[src/rtl/dict_search_ctrl.sv]
// Forth dictionary controller: appends names on DEFINE and searches newest-to-oldest
// on FIND with one time-multiplexed key comparator, so the latest definition shadows older ones.
module dict_search_ctrl #(
  parameter int ENTRIES    = 8,
  parameter int KEY_WIDTH  = 8,
  parameter int KEY_LENGTH = 4
) (
  input  logic                                i_clk,
  input  logic                                i_reset,
  input  logic                                i_valid,
  output logic                                o_ready,
  input  logic                                i_op,
  input  logic [KEY_WIDTH*KEY_LENGTH-1:0]     i_key,
  output logic                                o_done,
  output logic                                o_found,
  output logic [$clog2(ENTRIES)-1:0]          o_index,
  output logic [$clog2(ENTRIES):0]            o_count,
  output logic                                o_full
);

  localparam int INDEX_BITS = $clog2(ENTRIES);
  localparam int KW         = KEY_WIDTH * KEY_LENGTH;
  localparam logic [INDEX_BITS:0] FULL_COUNT = ENTRIES[INDEX_BITS:0];
  localparam logic [INDEX_BITS:0] LAST_COUNT = FULL_COUNT - {{INDEX_BITS{1'b0}}, 1'b1};

  typedef enum logic [1:0] {S_IDLE, S_SCAN, S_WRITE, S_DONE} state_t;

  state_t                  r_state;
  logic [KW-1:0]           r_entry [ENTRIES];
  logic [KW-1:0]           r_key;
  logic                    r_op;
  logic [INDEX_BITS-1:0]   r_ptr;
  logic [INDEX_BITS:0]     r_count;
  logic                    r_full;
  logic                    r_ready;
  logic                    r_done;
  logic                    r_found;
  logic [INDEX_BITS-1:0]   r_index;
  logic                    w_match;
  logic                    w_room;

  assign w_room = (r_count < FULL_COUNT);

  // Character-wise equality of the slot under the pointer against the latched key.
  always_comb begin
    w_match = 1'b1;
    for (int c = 0; c < KEY_LENGTH; c++) begin
      w_match = w_match &
                (r_entry[r_ptr][c*KEY_WIDTH +: KEY_WIDTH] == r_key[c*KEY_WIDTH +: KEY_WIDTH]);
    end
  end

  // Name storage: deliberately not reset, slots at or above the count are never compared.
  always_ff @(posedge i_clk) begin
    if (!i_reset && (r_state == S_WRITE) && w_room) begin
      r_entry[r_count[INDEX_BITS-1:0]] <= r_key;
    end
  end

  // Command FSM with registered handshake and result outputs.
  always_ff @(posedge i_clk) begin
    if (i_reset) begin
      r_state <= S_IDLE;
      r_key   <= {KW{1'b0}};
      r_op    <= 1'b0;
      r_ptr   <= {INDEX_BITS{1'b0}};
      r_count <= {(INDEX_BITS+1){1'b0}};
      r_full  <= 1'b0;
      r_ready <= 1'b1;
      r_done  <= 1'b0;
      r_found <= 1'b0;
      r_index <= {INDEX_BITS{1'b0}};
    end else begin
      r_done <= 1'b0;
      case (r_state)
        S_IDLE: begin
          if (i_valid && r_ready) begin
            r_key   <= i_key;
            r_op    <= i_op;
            r_ready <= 1'b0;
            if (i_op) begin
              r_state <= S_WRITE;
            end else if (r_count != {(INDEX_BITS+1){1'b0}}) begin
              r_ptr   <= INDEX_BITS'(r_count - {{INDEX_BITS{1'b0}}, 1'b1});
              r_state <= S_SCAN;
            end else begin
              r_found <= 1'b0;
              r_index <= {INDEX_BITS{1'b0}};
              r_done  <= 1'b1;
              r_state <= S_DONE;
            end
          end
        end
        S_SCAN: begin
          if (w_match) begin
            r_found <= 1'b1;
            r_index <= r_ptr;
            r_done  <= 1'b1;
            r_state <= S_DONE;
          end else if (r_ptr == {INDEX_BITS{1'b0}}) begin
            r_found <= 1'b0;
            r_index <= {INDEX_BITS{1'b0}};
            r_done  <= 1'b1;
            r_state <= S_DONE;
          end else begin
            r_ptr <= r_ptr - {{(INDEX_BITS-1){1'b0}}, 1'b1};
          end
        end
        S_WRITE: begin
          if (w_room) begin
            r_found <= 1'b1;
            r_index <= r_count[INDEX_BITS-1:0];
            r_count <= r_count + {{INDEX_BITS{1'b0}}, 1'b1};
            r_full  <= (r_count == LAST_COUNT);
          end else begin
            r_found <= 1'b0;
            r_index <= {INDEX_BITS{1'b0}};
          end
          r_done  <= 1'b1;
          r_state <= S_DONE;
        end
        S_DONE: begin
          r_ready <= 1'b1;
          r_state <= S_IDLE;
        end
        default: begin
          r_ready <= 1'b1;
          r_state <= S_IDLE;
        end
      endcase
    end
  end

  assign o_ready = r_ready;
  assign o_done  = r_done;
  assign o_found = r_found;
  assign o_index = r_index;
  assign o_count = r_count;
  assign o_full  = r_full;

endmodule

[config.mk]
export PLATFORM = ihp-sg13g2
export DESIGN_NAME = dict_search_ctrl
export DESIGN_NICKNAME = d
export VERILOG_FILES = /design/src/rtl/dict_search_ctrl.sv
export SDC_FILE = /design/constraint.sdc
export NUM_CORES = 1
export LEC_CHECK = 0
export ABC_AREA = 1
export ABC_CLOCK_PERIOD_IN_PS = 2000
export BUFFER_PORTS_ARGS = -buffer_cell sg13g2_buf_2
export CAP_MARGIN = 30
export CORE_UTILIZATION = 45
export DETAILED_ROUTE_END_ITERATION = 6
export HOLD_SLACK_MARGIN = 0.12
export SYNTH_ARGS = -nofsm -noshare
export SYNTH_HDL_FRONTEND = slang
export SYNTH_SLANG_ARGS = --single-unit
[constraint.sdc]
create_clock -name i_clk -period 2 [get_ports i_clk]
set_input_delay 0.4 -clock i_clk [delete_from_list [all_inputs] [get_ports i_clk]]
set_output_delay 0.4 -clock i_clk [all_outputs]
set_load 0.1 [all_outputs]
==> results of run 1 <==
==> synthesized netlist by cell type (10+ instances only) <==
master    instances  area share [%]
nor2_2           11            0.42
nand2_1         495              13
nand3b_1         27             1.2
nor2_1           61             1.6
xnor2_1          11            0.57
buf_16           10             1.6
buf_8            25             2.1
a21oi_1          68             2.2
buf_2            42             1.3
dfrbpq_1        307              53
inv_1           119             2.3
buf_4            11            0.57
nand2b_1        102             3.3
o21ai_1         296             9.5
buf_1            33            0.85
nand3_1         166             5.3
==> area by class of cell <==
cell class                 count  area share (%)
inverter                     124            2.17
multi-input combinational   1259            31.7
clock buffer                  50            6.10
timing repair buffer         302            9.22
sequential                   307            44.3
tie                          307            6.56
==> sequential cells by signal (all words and copies together) (netlist names), named ones only <==
name,flops
o_found,1
o_index,3
r_entry,256
o_count,4
o_full,1
r_ptr,3
o_ready,1
o_done,1
r_state,2
r_key,32
==> where the power goes <==
group | total, mW | internal (mW) | switching (mW)
Combinational | 6.50 | 2.63 | 3.87
Sequential | 10.1 | 9.75 | 0.353
Clock | 5.09 | 3.30 | 1.79
==> worst paths after layout <==
kind	startpoint	end	slack, ns	cells after the start
hold / removal	r_entry[0][10]	r_entry[0][10]	0.29	2
setup reg to reg	register	r_ptr[2]	0.10	19
hold reg to reg	r_entry[0][10]	r_entry[0][10]	0.29	2
setup / recovery	register	r_ptr[2]	0.10	19
==> layer usage <==
layer | up-vias | share of wire, %
Metal3 | 194 | 45
Metal1 | 6900 | -
Metal5 | - | 0.013
Metal2 | 5671 | 53
Metal4 | 2 | 2.2
==> worst max-delay path, delay by kind of cell, from the launching register on <==
kind | cells | cell delay, ns
buffers and inverters | 5 | 0.44
flip-flops | 1 | 0.19
AND/OR/NAND/NOR | 14 | 1.11
==> timing repair <==
item                                    4_1_cts  5_1_grt
pin swaps                                     6       36
setup buffers                                 4       10
gates resized for setup                      12       84
cloned                                        0        0
endpoints found under the setup margin        6       52
==> stage by stage <==
step	std cells	utilization (%)	instance area (um^2)	power, mW	hold slack, ns
finish	2349	55.3	34000	21.7	0.285
floorplan	2118	-	30500	14.7	0.265
CTS	2341	54.3	33400	21.2	0.269
global placement	2287	50.8	31200	16.0	0.275
detailed placement	2287	50.8	31200	16.1	0.278
global route	2349	55.3	34000	22.8	0.264
==> logic make-up after synthesis <==
| family | count (synthesis) | share of synthesized area [%] |
|---|---|---|
| AOI/OAI and AO/OA | 367 | 11.8 |
| other | 1 | 0.0257 |
| and+or+nand+nor | 879 | 25.2 |
| xor gates and xnor gates | 13 | 0.668 |
| DFF | 307 | 53.2 |
| buffers and inverters | 245 | 9.06 |
==> layout by cell type, fill, tap and decap left out <==
master,count
a21o_1,1
a21oi_1,66
a21oi_2,2
a221oi_1,1
a22oi_1,1
and3_1,1
buf_1,161
buf_16,45
buf_2,86
buf_4,22
buf_8,38
dfrbpq_1,304
dfrbpq_2,3
inv_1,119
inv_16,1
inv_2,1
inv_4,1
inv_8,2
nand2_1,479
nand2_2,20
nand2b_1,102
nand2b_2,2
nand3_1,166
nand3b_1,27
nor2_1,49
nor2_2,23
nor2b_1,3
nor2b_2,2
nor3_1,3
nor3_2,1
nor4_1,1
o21ai_1,296
tiehi,307
xnor2_1,11
xor2_1,2
==> impl_metrics.py, run 1 <==
metrics = {
    "run_status": {
        "status": "complete, no violations",
    },
    "floorplanning": {
        "rows": 65,
        "dieArea_um2": 81600,
        "core_um2": 61400,
        "die_w_um": 286,
        "ioPinCount": 47,
        "die_h_um": 286,
        "nWellTaps": 0,
        "start_util_pct": 46.0,
    },
    "grt": {
        "grt_pass1_wl_um": 84100,
        "grt.metal2_usage_pct": 20.4,
        "grt_util_metal3_pct": 14.5,
        "grt_util_metal4_pct": 0.142,
        "top_usage_layer": "Metal2",
        "grt_max_degree": 9,
        "antenna_found_initial": 0,
        "grt-ovfl-total": 0,
        "grt_usage_pct": 8.62,
        "grt_pass1_vias": 13000,
    },
    "clock_network": {
        "cts_sinks": 307,
        "ctsHoldBuffers": 0,
        "worstSkewPairLatency_ns": 0.31,
        "root_buffer": "buf_8",
        "clk_pin_slew_ns": 0.03,
        "cts_tree": "built",
        "numCtsBuffers": 48,
        "cts_max_level": 3,
        "clock_path_buffers": 3,
    },
    "critical_path": {
        "required_ns": 2.16,
        "cp_max_fo": 8,
        "path_cells": "buf_16 -> buf_16 -> buf_8 -> buf_2 -> nor2_2 -> nand3b_1 -> nand3_1 -> nand2_1 -> nand2_1 -> nand2_2 -> nand2_2 -> nor2_2 -> nand2_2 -> nor2_2 -> nand3_1 -> buf_4 -> nand3_1 -> nand2_1 -> nor2_2",
        "cp-end-kind": "register",
        "cpMaxStageDelayCell": "dfrbpq_2",
        "critPathKind": "register to register",
        "start_kind": "register",
        "slowest_delay_ns": 0.19,
        "path_common_cell": "nor2_2",
        "critical_path_arrival_ns": 2.06,
    },
    "detailed_routing": {
        "drt-metal2-wl_um": 28600,
        "first_pass_iters": 5,
        "vias": 12800,
        "ant_nets": 0,
        "drc": 0,
        "drt-initial-drc-count": 528,
        "vias_per_cell": 5.44,
        "routed_wl_um": 54300,
        "dr_wl_metal3_um": 24500,
        "routedWlPerCell_um": 23.1,
        "dr_wl_metal4_um": 1220,
    },
    "power_and_ir_drop": {
        "leakagePower_nw": 1900,
        "power_density_nw_per_um2": 638,
        "vdd_drop_max_v": 0.0318,
    },
    "finish": {
        "fin_nets": 2385,
        "antenna_cells": 0,
        "multi_input_area_um2": 10800,
        "ff_latch_area_um2": 15000,
        "drive_above_1_share_pct": 10.6,
        "area_growth_pct": 20.2,
        "fill_cells": 3438,
    },
    "sta": {
        "finClkSkew_ns": 0.0100,
        "fin_crit_ns": 1.90,
        "setup_slack_ns": 0.100,
        "drv_slew": 0,
        "post-route-period-util_pct": 95.0,
        "hold_viol": 0,
        "fin_tns_setup_ns": 0,
        "setup_violations": 0,
        "grt_setup_unrepaired": "true",
        "tightest_slew_ns": 0.402,
        "drv_fanout": 0,
        "relSlewSlack_pct": 84.0,
        "fmax_mhz": 526,
    },
    "synth": {
        "syn_area_um2": 28300,
        "syn_area_per_cell_um2": 15.6,
        "ys.flop_type": "dfrbpq_1",
        "yosys_register_bits": 307,
        "synth_warnings": 1,
        "yosysSeqAreaShare_pct": 53.2,
        "syn_inst": 1812,
        "yosysUniqueCellTypes": 33,
    },
    "worst_hold_path": {
        "hold_path_class": "register to register",
    },
    "placed_design": {
        "preCtsSetupSlack_ns": -0.194,
        "portBuffers": 46,
        "dp_hpwl_um": 41200,
        "gp_congestion": 0.484,
    },
    "flow_run": {
        "cap_violations": 0,
    },
}
Note: power is estimated with default switching activity, not from simulation.
==> run 2, diff against run 1 <==
--- a/config.mk
+++ b/config.mk
@@ -9,6 +9,7 @@
 export ABC_CLOCK_PERIOD_IN_PS = 2000
 export BUFFER_PORTS_ARGS = -buffer_cell sg13g2_buf_2
 export CAP_MARGIN = 30
+export CORE_ASPECT_RATIO = 0.5
 export CORE_UTILIZATION = 45
 export DETAILED_ROUTE_END_ITERATION = 6
 export HOLD_SLACK_MARGIN = 0.12
==> run 2 against run 1 <==
- first-iteration DRC count rose by 5.1%
- clock skew fell by 0.0051 ns
- critical path type unchanged
- sequential share of layout area fell by 0.39 points
- combinational power barely moved
==> impl_metrics.py, run 2 (synthesis results as in run 1) <==
metrics = {
    "finish": {
        "antenna_cells": 0,
        "final_cell_mix": "nand2_1 (489), tiehi (307), dfrbpq_1 (305)",
        "layout_commonest_cell": "nand2_1",
        "final_util_pct": 55.7,
        "largest_register_ffs": 256,
        "fin_nets": 2387,
        "finalNonFillerCells": 2351,
        "area_growth_pct": 21.3,
        "drive_above_1_share_pct": 10.7,
        "fill_cells": 3420,
    },
    "critical_path": {
        "cp_max_fo": 8,
        "path_cells": "inv_1 -> nor2_1 -> inv_1 -> nor2_1 -> inv_1 -> nor4_1 -> nand2_1 -> buf_2 -> buf_4 -> o21ai_1",
        "path_common_cell": "inv_1",
        "start_kind": "register",
        "cp-end-kind": "register",
        "critical_path_arrival_ns": 2.04,
        "slowest_delay_ns": 0.40,
        "critPathKind": "register to register",
        "cpMaxStageDelayCell": "nand2_1",
        "worst-path-buf-inv": 5,
        "critPathTopFamily": "simple AND/OR/NAND/NOR gates",
        "required_ns": 2.13,
    },
    "grt": {
        "grt-ovfl-total": 0,
        "antenna_found_initial": 0,
        "grt_pass1_vias": 13100,
        "grt_pass1_wl_um": 86300,
        "grt_usage_pct": 8.78,
        "grt_max_degree": 9,
    },
    "sta": {
        "post-route-period-util_pct": 95.5,
        "drv_slew": 0,
        "setup_violations": 0,
        "hold_viol": 0,
        "tightest_slew_ns": 0.542,
        "fin_crit_ns": 1.91,
        "drv_fanout": 0,
        "relSlewSlack_pct": 78.4,
        "grt_setup_unrepaired": "true",
        "fmax_mhz": 524,
        "finClkSkew_ns": 0.00493,
        "setup_slack_ns": 0.0908,
        "hold_slack_ns": 0.284,
    },
    "placed_design": {
        "place_inst": 2299,
        "portBuffers": 46,
        "preCtsSetupSlack_ns": -0.147,
        "gp_congestion": 0.475,
        "dp_hpwl_um": 42600,
    },
    "detailed_routing": {
        "first_pass_iters": 5,
        "vias_per_cell": 5.38,
        "drc": 0,
        "dr_wl_metal4_um": 560,
        "ant_nets": 0,
        "dr_wl_metal3_um": 28200,
        "routed_wl_um": 55700,
        "drt-initial-drc-count": 555,
        "vias": 12600,
        "routedWlPerCell_um": 23.7,
        "drt-metal2-wl_um": 26900,
    },
    "clock_network": {
        "cts_sinks": 307,
        "cts_max_level": 3,
        "ctsHoldBuffers": 0,
        "cts_tree": "built",
        "root_buffer": "buf_16",
        "worstSkewPairLatency_ns": 0.27,
        "numCtsBuffers": 48,
        "clk_pin_slew_ns": 0.02,
        "clock_path_buffers": 3,
    },
    "power_and_ir_drop": {
        "leakagePower_nw": 1890,
        "vdd_drop_max_v": 0.0163,
        "power_density_nw_per_um2": 645,
    },
    "floorplanning": {
        "rows": 46,
        "nWellTaps": 0,
        "core_um2": 61500,
        "dieArea_um2": 82600,
        "die_h_um": 212,
        "die_w_um": 389,
        "start_util_pct": 45.9,
        "ioPinCount": 47,
    },
    "run_status": {
        "status": "complete, no violations",
    },
    "worst_hold_path": {
        "hold_path_class": "register to register",
    },
    "flow_run": {
        "cap_violations": 0,
    },
}
-- run 2: final cells by class --
| cell class | instances | area, um^2 | share of cell area (%) |
|---|---|---|---|
| repair buffers | 304 | 3300 | 9.63 |
| flip-flops and latches | 307 | 15000 | 43.9 |
| multi-input cells | 1259 | 10700 | 31.2 |
| clock buffers | 50 | 2270 | 6.62 |
| tie cells | 307 | 2230 | 6.50 |
| inverters | 124 | 737 | 2.15 |
-- run 2: worst reg2reg max path: cells and delay by family, from the launching register on --
family | cells | stage delay [ns]
buf+inv | 5 | 0.57
flops | 1 | 0.19
simple gates | 4 | 0.92
compound gates | 1 | 0.10
-- run 2: what timing repair did --
item | in CTS | in global routing
hold endpoints to repair | 0 | 0
pin swaps | 2 | 12
setup buffers | 0 | 2
resized for setup | 9 | 30
cloned | 0 | 0
setup endpoints to repair | 13 | 79
-- run 2: stage by stage --
stage | total power, mW | setup TNS, ns | cell area [um^2]
6_report | 22.1 | 0 | 34300
2_1_floorplan | 14.7 | 0 | 30500
4_1_cts | 22.0 | 0 | 34100
3_3_place_gp | 16.4 | -0.673 | 31800
3_5_place_dp | 16.4 | -1.16 | 31800
5_1_grt | 23.2 | -2.34 | 34300
-- run 2: power breakdown --
part | total (mW) | switching (mW) | internal, mW
sequential | 10.1 | 0.354 | 9.75
clock | 5.47 | 1.84 | 3.64
combinational | 6.51 | 3.85 | 2.67
total | 22.1 | 6.04 | 16.1
-- run 2: worst paths after layout --
kind                            slack [ns]        endpoint     startpoint  depth (start not counted)
worst max register to register        0.09  r_entry[2][13]     r_state[1]                         10
worst max-delay path                  0.09  r_entry[2][13]     r_state[1]                         10
worst min register to register        0.28   r_entry[5][2]  r_entry[5][2]                          2
worst min-delay path                  0.28   r_entry[5][2]  r_entry[5][2]                          2
-- run 2: layer usage --
| metal | GRT usage [%] | part of all wire [%] |
|---|---|---|
| Metal2 | 18.5 | 48 |
| Metal3 | 16.7 | 51 |
| Metal4 | 0 | 1.0 |
| Metal5 | 0 | 0 |
==> run 3, diff against run 2 <==
--- a/config.mk
+++ b/config.mk
@@ -7,12 +7,13 @@
 export LEC_CHECK = 0
 export ABC_AREA = 1
 export ABC_CLOCK_PERIOD_IN_PS = 2000
-export BUFFER_PORTS_ARGS = -buffer_cell sg13g2_buf_2
 export CAP_MARGIN = 30
 export CORE_ASPECT_RATIO = 0.5
 export CORE_UTILIZATION = 45
 export DETAILED_ROUTE_END_ITERATION = 6
+export DONT_BUFFER_PORTS = 1
 export HOLD_SLACK_MARGIN = 0.12
+export PLACE_DENSITY_LB_ADDON = 0.08
 export SYNTH_ARGS = -nofsm -noshare
 export SYNTH_HDL_FRONTEND = slang
 export SYNTH_SLANG_ARGS = --single-unit
==> run 3 against run 2 <==
- sequential cell count unchanged
- sequential power about the same
- worst setup slack got worse by 0.073 ns
- final cell count decreased by 1.5%
- first-iteration DRC count decreased by 6.7%
- maximum frequency decreased by 3.7%
- non-clock buffer count decreased by 36
- sequential share of layout area increased by 0.24 points
- critical path depth increased by 8
- register-to-register slack got worse by 0.07 ns
- clock-buffer cell count unchanged
==> impl_metrics.py, run 3 (synthesis results as in run 1) <==
metrics = {
    "critical_path": {
        "cp-end-kind": "register",
        "path_common_cell": "nand3_1",
        "path_cells": "buf_8 -> buf_1 -> buf_2 -> nand2_1 -> nand3_1 -> nand3_1 -> nand2_1 -> xnor2_1 -> nand2_2 -> nor2_2 -> nand2_2 -> nor2_2 -> nand3_1 -> buf_4 -> buf_8 -> nand3_1 -> nand2_1 -> nor2_2",
        "required_ns": 2.15,
        "critical_path_arrival_ns": 2.13,
        "rr_endpoint": "o_index[1]",
        "worst-path-buf-inv": 5,
        "critPathTopFamily": "simple AND/OR/NAND/NOR gates",
        "cpMaxStageDelayCell": "dfrbpq_2",
        "critPathKind": "register to register",
        "cp_max_fo": 8,
        "r2r_setup_slack_ns": 0.02,
        "start_kind": "register",
        "rr_worst_depth": 18,
        "slowest_delay_ns": 0.22,
    },
    "detailed_routing": {
        "vias_per_cell": 5.36,
        "routedWlPerCell_um": 24.4,
        "first_pass_iters": 4,
        "vias": 12400,
        "ant_nets": 0,
        "drt-initial-drc-count": 518,
        "routed_wl_um": 56600,
        "drc": 0,
    },
    "clock_network": {
        "ctsHoldBuffers": 0,
        "cts_sinks": 307,
        "cts_tree": "built",
        "clock_path_buffers": 3,
        "clk_pin_slew_ns": 0.03,
        "cts_max_level": 3,
        "worstSkewPairLatency_ns": 0.27,
        "numCtsBuffers": 48,
        "root_buffer": "buf_16",
    },
    "placed_design": {
        "dp_hpwl_um": 43400,
        "gp_congestion": 0.472,
        "portBuffers": 0,
    },
    "floorplanning": {
        "nWellTaps": 0,
        "rows": 46,
        "die_w_um": 389,
        "core_um2": 61500,
        "die_h_um": 212,
        "start_util_pct": 45.9,
        "ioPinCount": 47,
        "dieArea_um2": 82600,
    },
    "sta": {
        "hold_slack_ns": 0.181,
        "relSlewSlack_pct": 79.4,
        "drv_fanout": 0,
        "finClkSkew_ns": 0.00682,
        "fin_crit_ns": 1.98,
        "hold_viol": 0,
        "tightest_slew_ns": 0.516,
        "fmax_mhz": 504,
        "setup_violations": 0,
        "post-route-period-util_pct": 99.1,
        "drv_slew": 0,
        "grt_setup_unrepaired": "true",
    },
    "grt": {
        "grt-ovfl-total": 0,
        "grt_max_degree": 10,
        "grt_pass1_vias": 13000,
        "grt_pass1_wl_um": 86800,
        "antenna_found_initial": 0,
        "grt_usage_pct": 8.92,
    },
    "worst_hold_path": {
        "min_to": "o_found",
        "min_path_cells": 1,
        "hold_path_class": "input port to register",
        "hp-start": "i_reset",
    },
    "power_and_ir_drop": {
        "leakagePower_nw": 1890,
        "vdd_drop_max_v": 0.0153,
        "power_density_nw_per_um2": 656,
        "p_total_mw": 22.4,
    },
    "finish": {
        "largest_register_ffs": 256,
        "fin_nets": 2351,
        "layout_commonest_cell": "nand2_1",
        "final_util_pct": 55.4,
        "final_cell_mix": "nand2_1 (481), tiehi (307), dfrbpq_1 (305)",
        "fill_cells": 3487,
        "drive_above_1_share_pct": 9.76,
        "antenna_cells": 0,
        "area_growth_pct": 20.6,
    },
    "flow_run": {
        "cap_violations": 0,
    },
    "run_status": {
        "status": "complete, no violations",
    },
}
==> run 3: repair_timing <==
action | CTS | global route
setup endpoints to repair | 12 | 44
gates resized for setup | 12 | 71
pin swaps | 7 | 39
setup buffers | 1 | 1
==> run 3: area by class of cell <==
class / count / area (um^2) / share of cell area [%]
multi-input cells: 1259 / 10800 / 31.7
flip-flops and latches: 307 / 15000 / 44.1
tie cells: 307 / 2230 / 6.54
repair buffers: 268 / 3020 / 8.85
clock buffers: 50 / 2270 / 6.65
inverters: 124 / 737 / 2.16
==> run 3: worst max path at each step <==
stage                     depth (start not counted)    endpoint  startpoint  slack, ns
after global routing                             19    register    register      -0.09
after detailed placement                         19  o_index[1]    register      -0.14
after CTS                                        19  o_index[1]    register      0.005
final                                            18  o_index[1]    register       0.02
after global placement                           19  o_index[2]    register      -0.12
after floorplan                                  18  o_index[0]    register       0.52
==> run 3: through the flow <==
step | worst slack (ns) | instance area [um^2] | setup TNS, ns | instances
detailed placement | -0.136 | 31400 | -0.907 | 2265
floorplan | 0.521 | 30500 | 0 | 2118
global route | -0.0926 | 34100 | -0.766 | 2315
global placement | -0.125 | 31400 | -1.07 | 2264
finish | 0.0177 | 34100 | 0 | 2315
CTS | 0.00521 | 33700 | 0 | 2315
==> run 3: layer usage <==
layer	GRT usage (%)	vias to the layer above	wire length (um)
Metal1	-	6839	-
Metal5	0	-	0
Metal3	17.0	102	29100
Metal4	0	2	546
Metal2	18.7	5466	26900
==> run 3: worst reg2reg max path, stage by stage (launching register included) <==
cell and delay [ns]:
dfrbpq_2 0.22, buf_8 0.10, buf_1 0.10, buf_2 0.14, nand2_1 0.07, nand3_1 0.05
nand3_1 0.10, nand2_1 0.06, xnor2_1 0.14, nand2_2 0.08, nor2_2 0.07, nand2_2 0.06
nor2_2 0.10, nand3_1 0.18, buf_4 0.14, buf_8 0.08, nand3_1 0.04, nand2_1 0.07
nor2_2 0.07
==> run 3: report_power, final <==
group,internal [mW],switching [mW],total [mW]
registers,9.75,0.464,10.2
logic,2.79,3.81,6.60
clock network,3.64,1.89,5.53
total,16.2,6.16,22.4
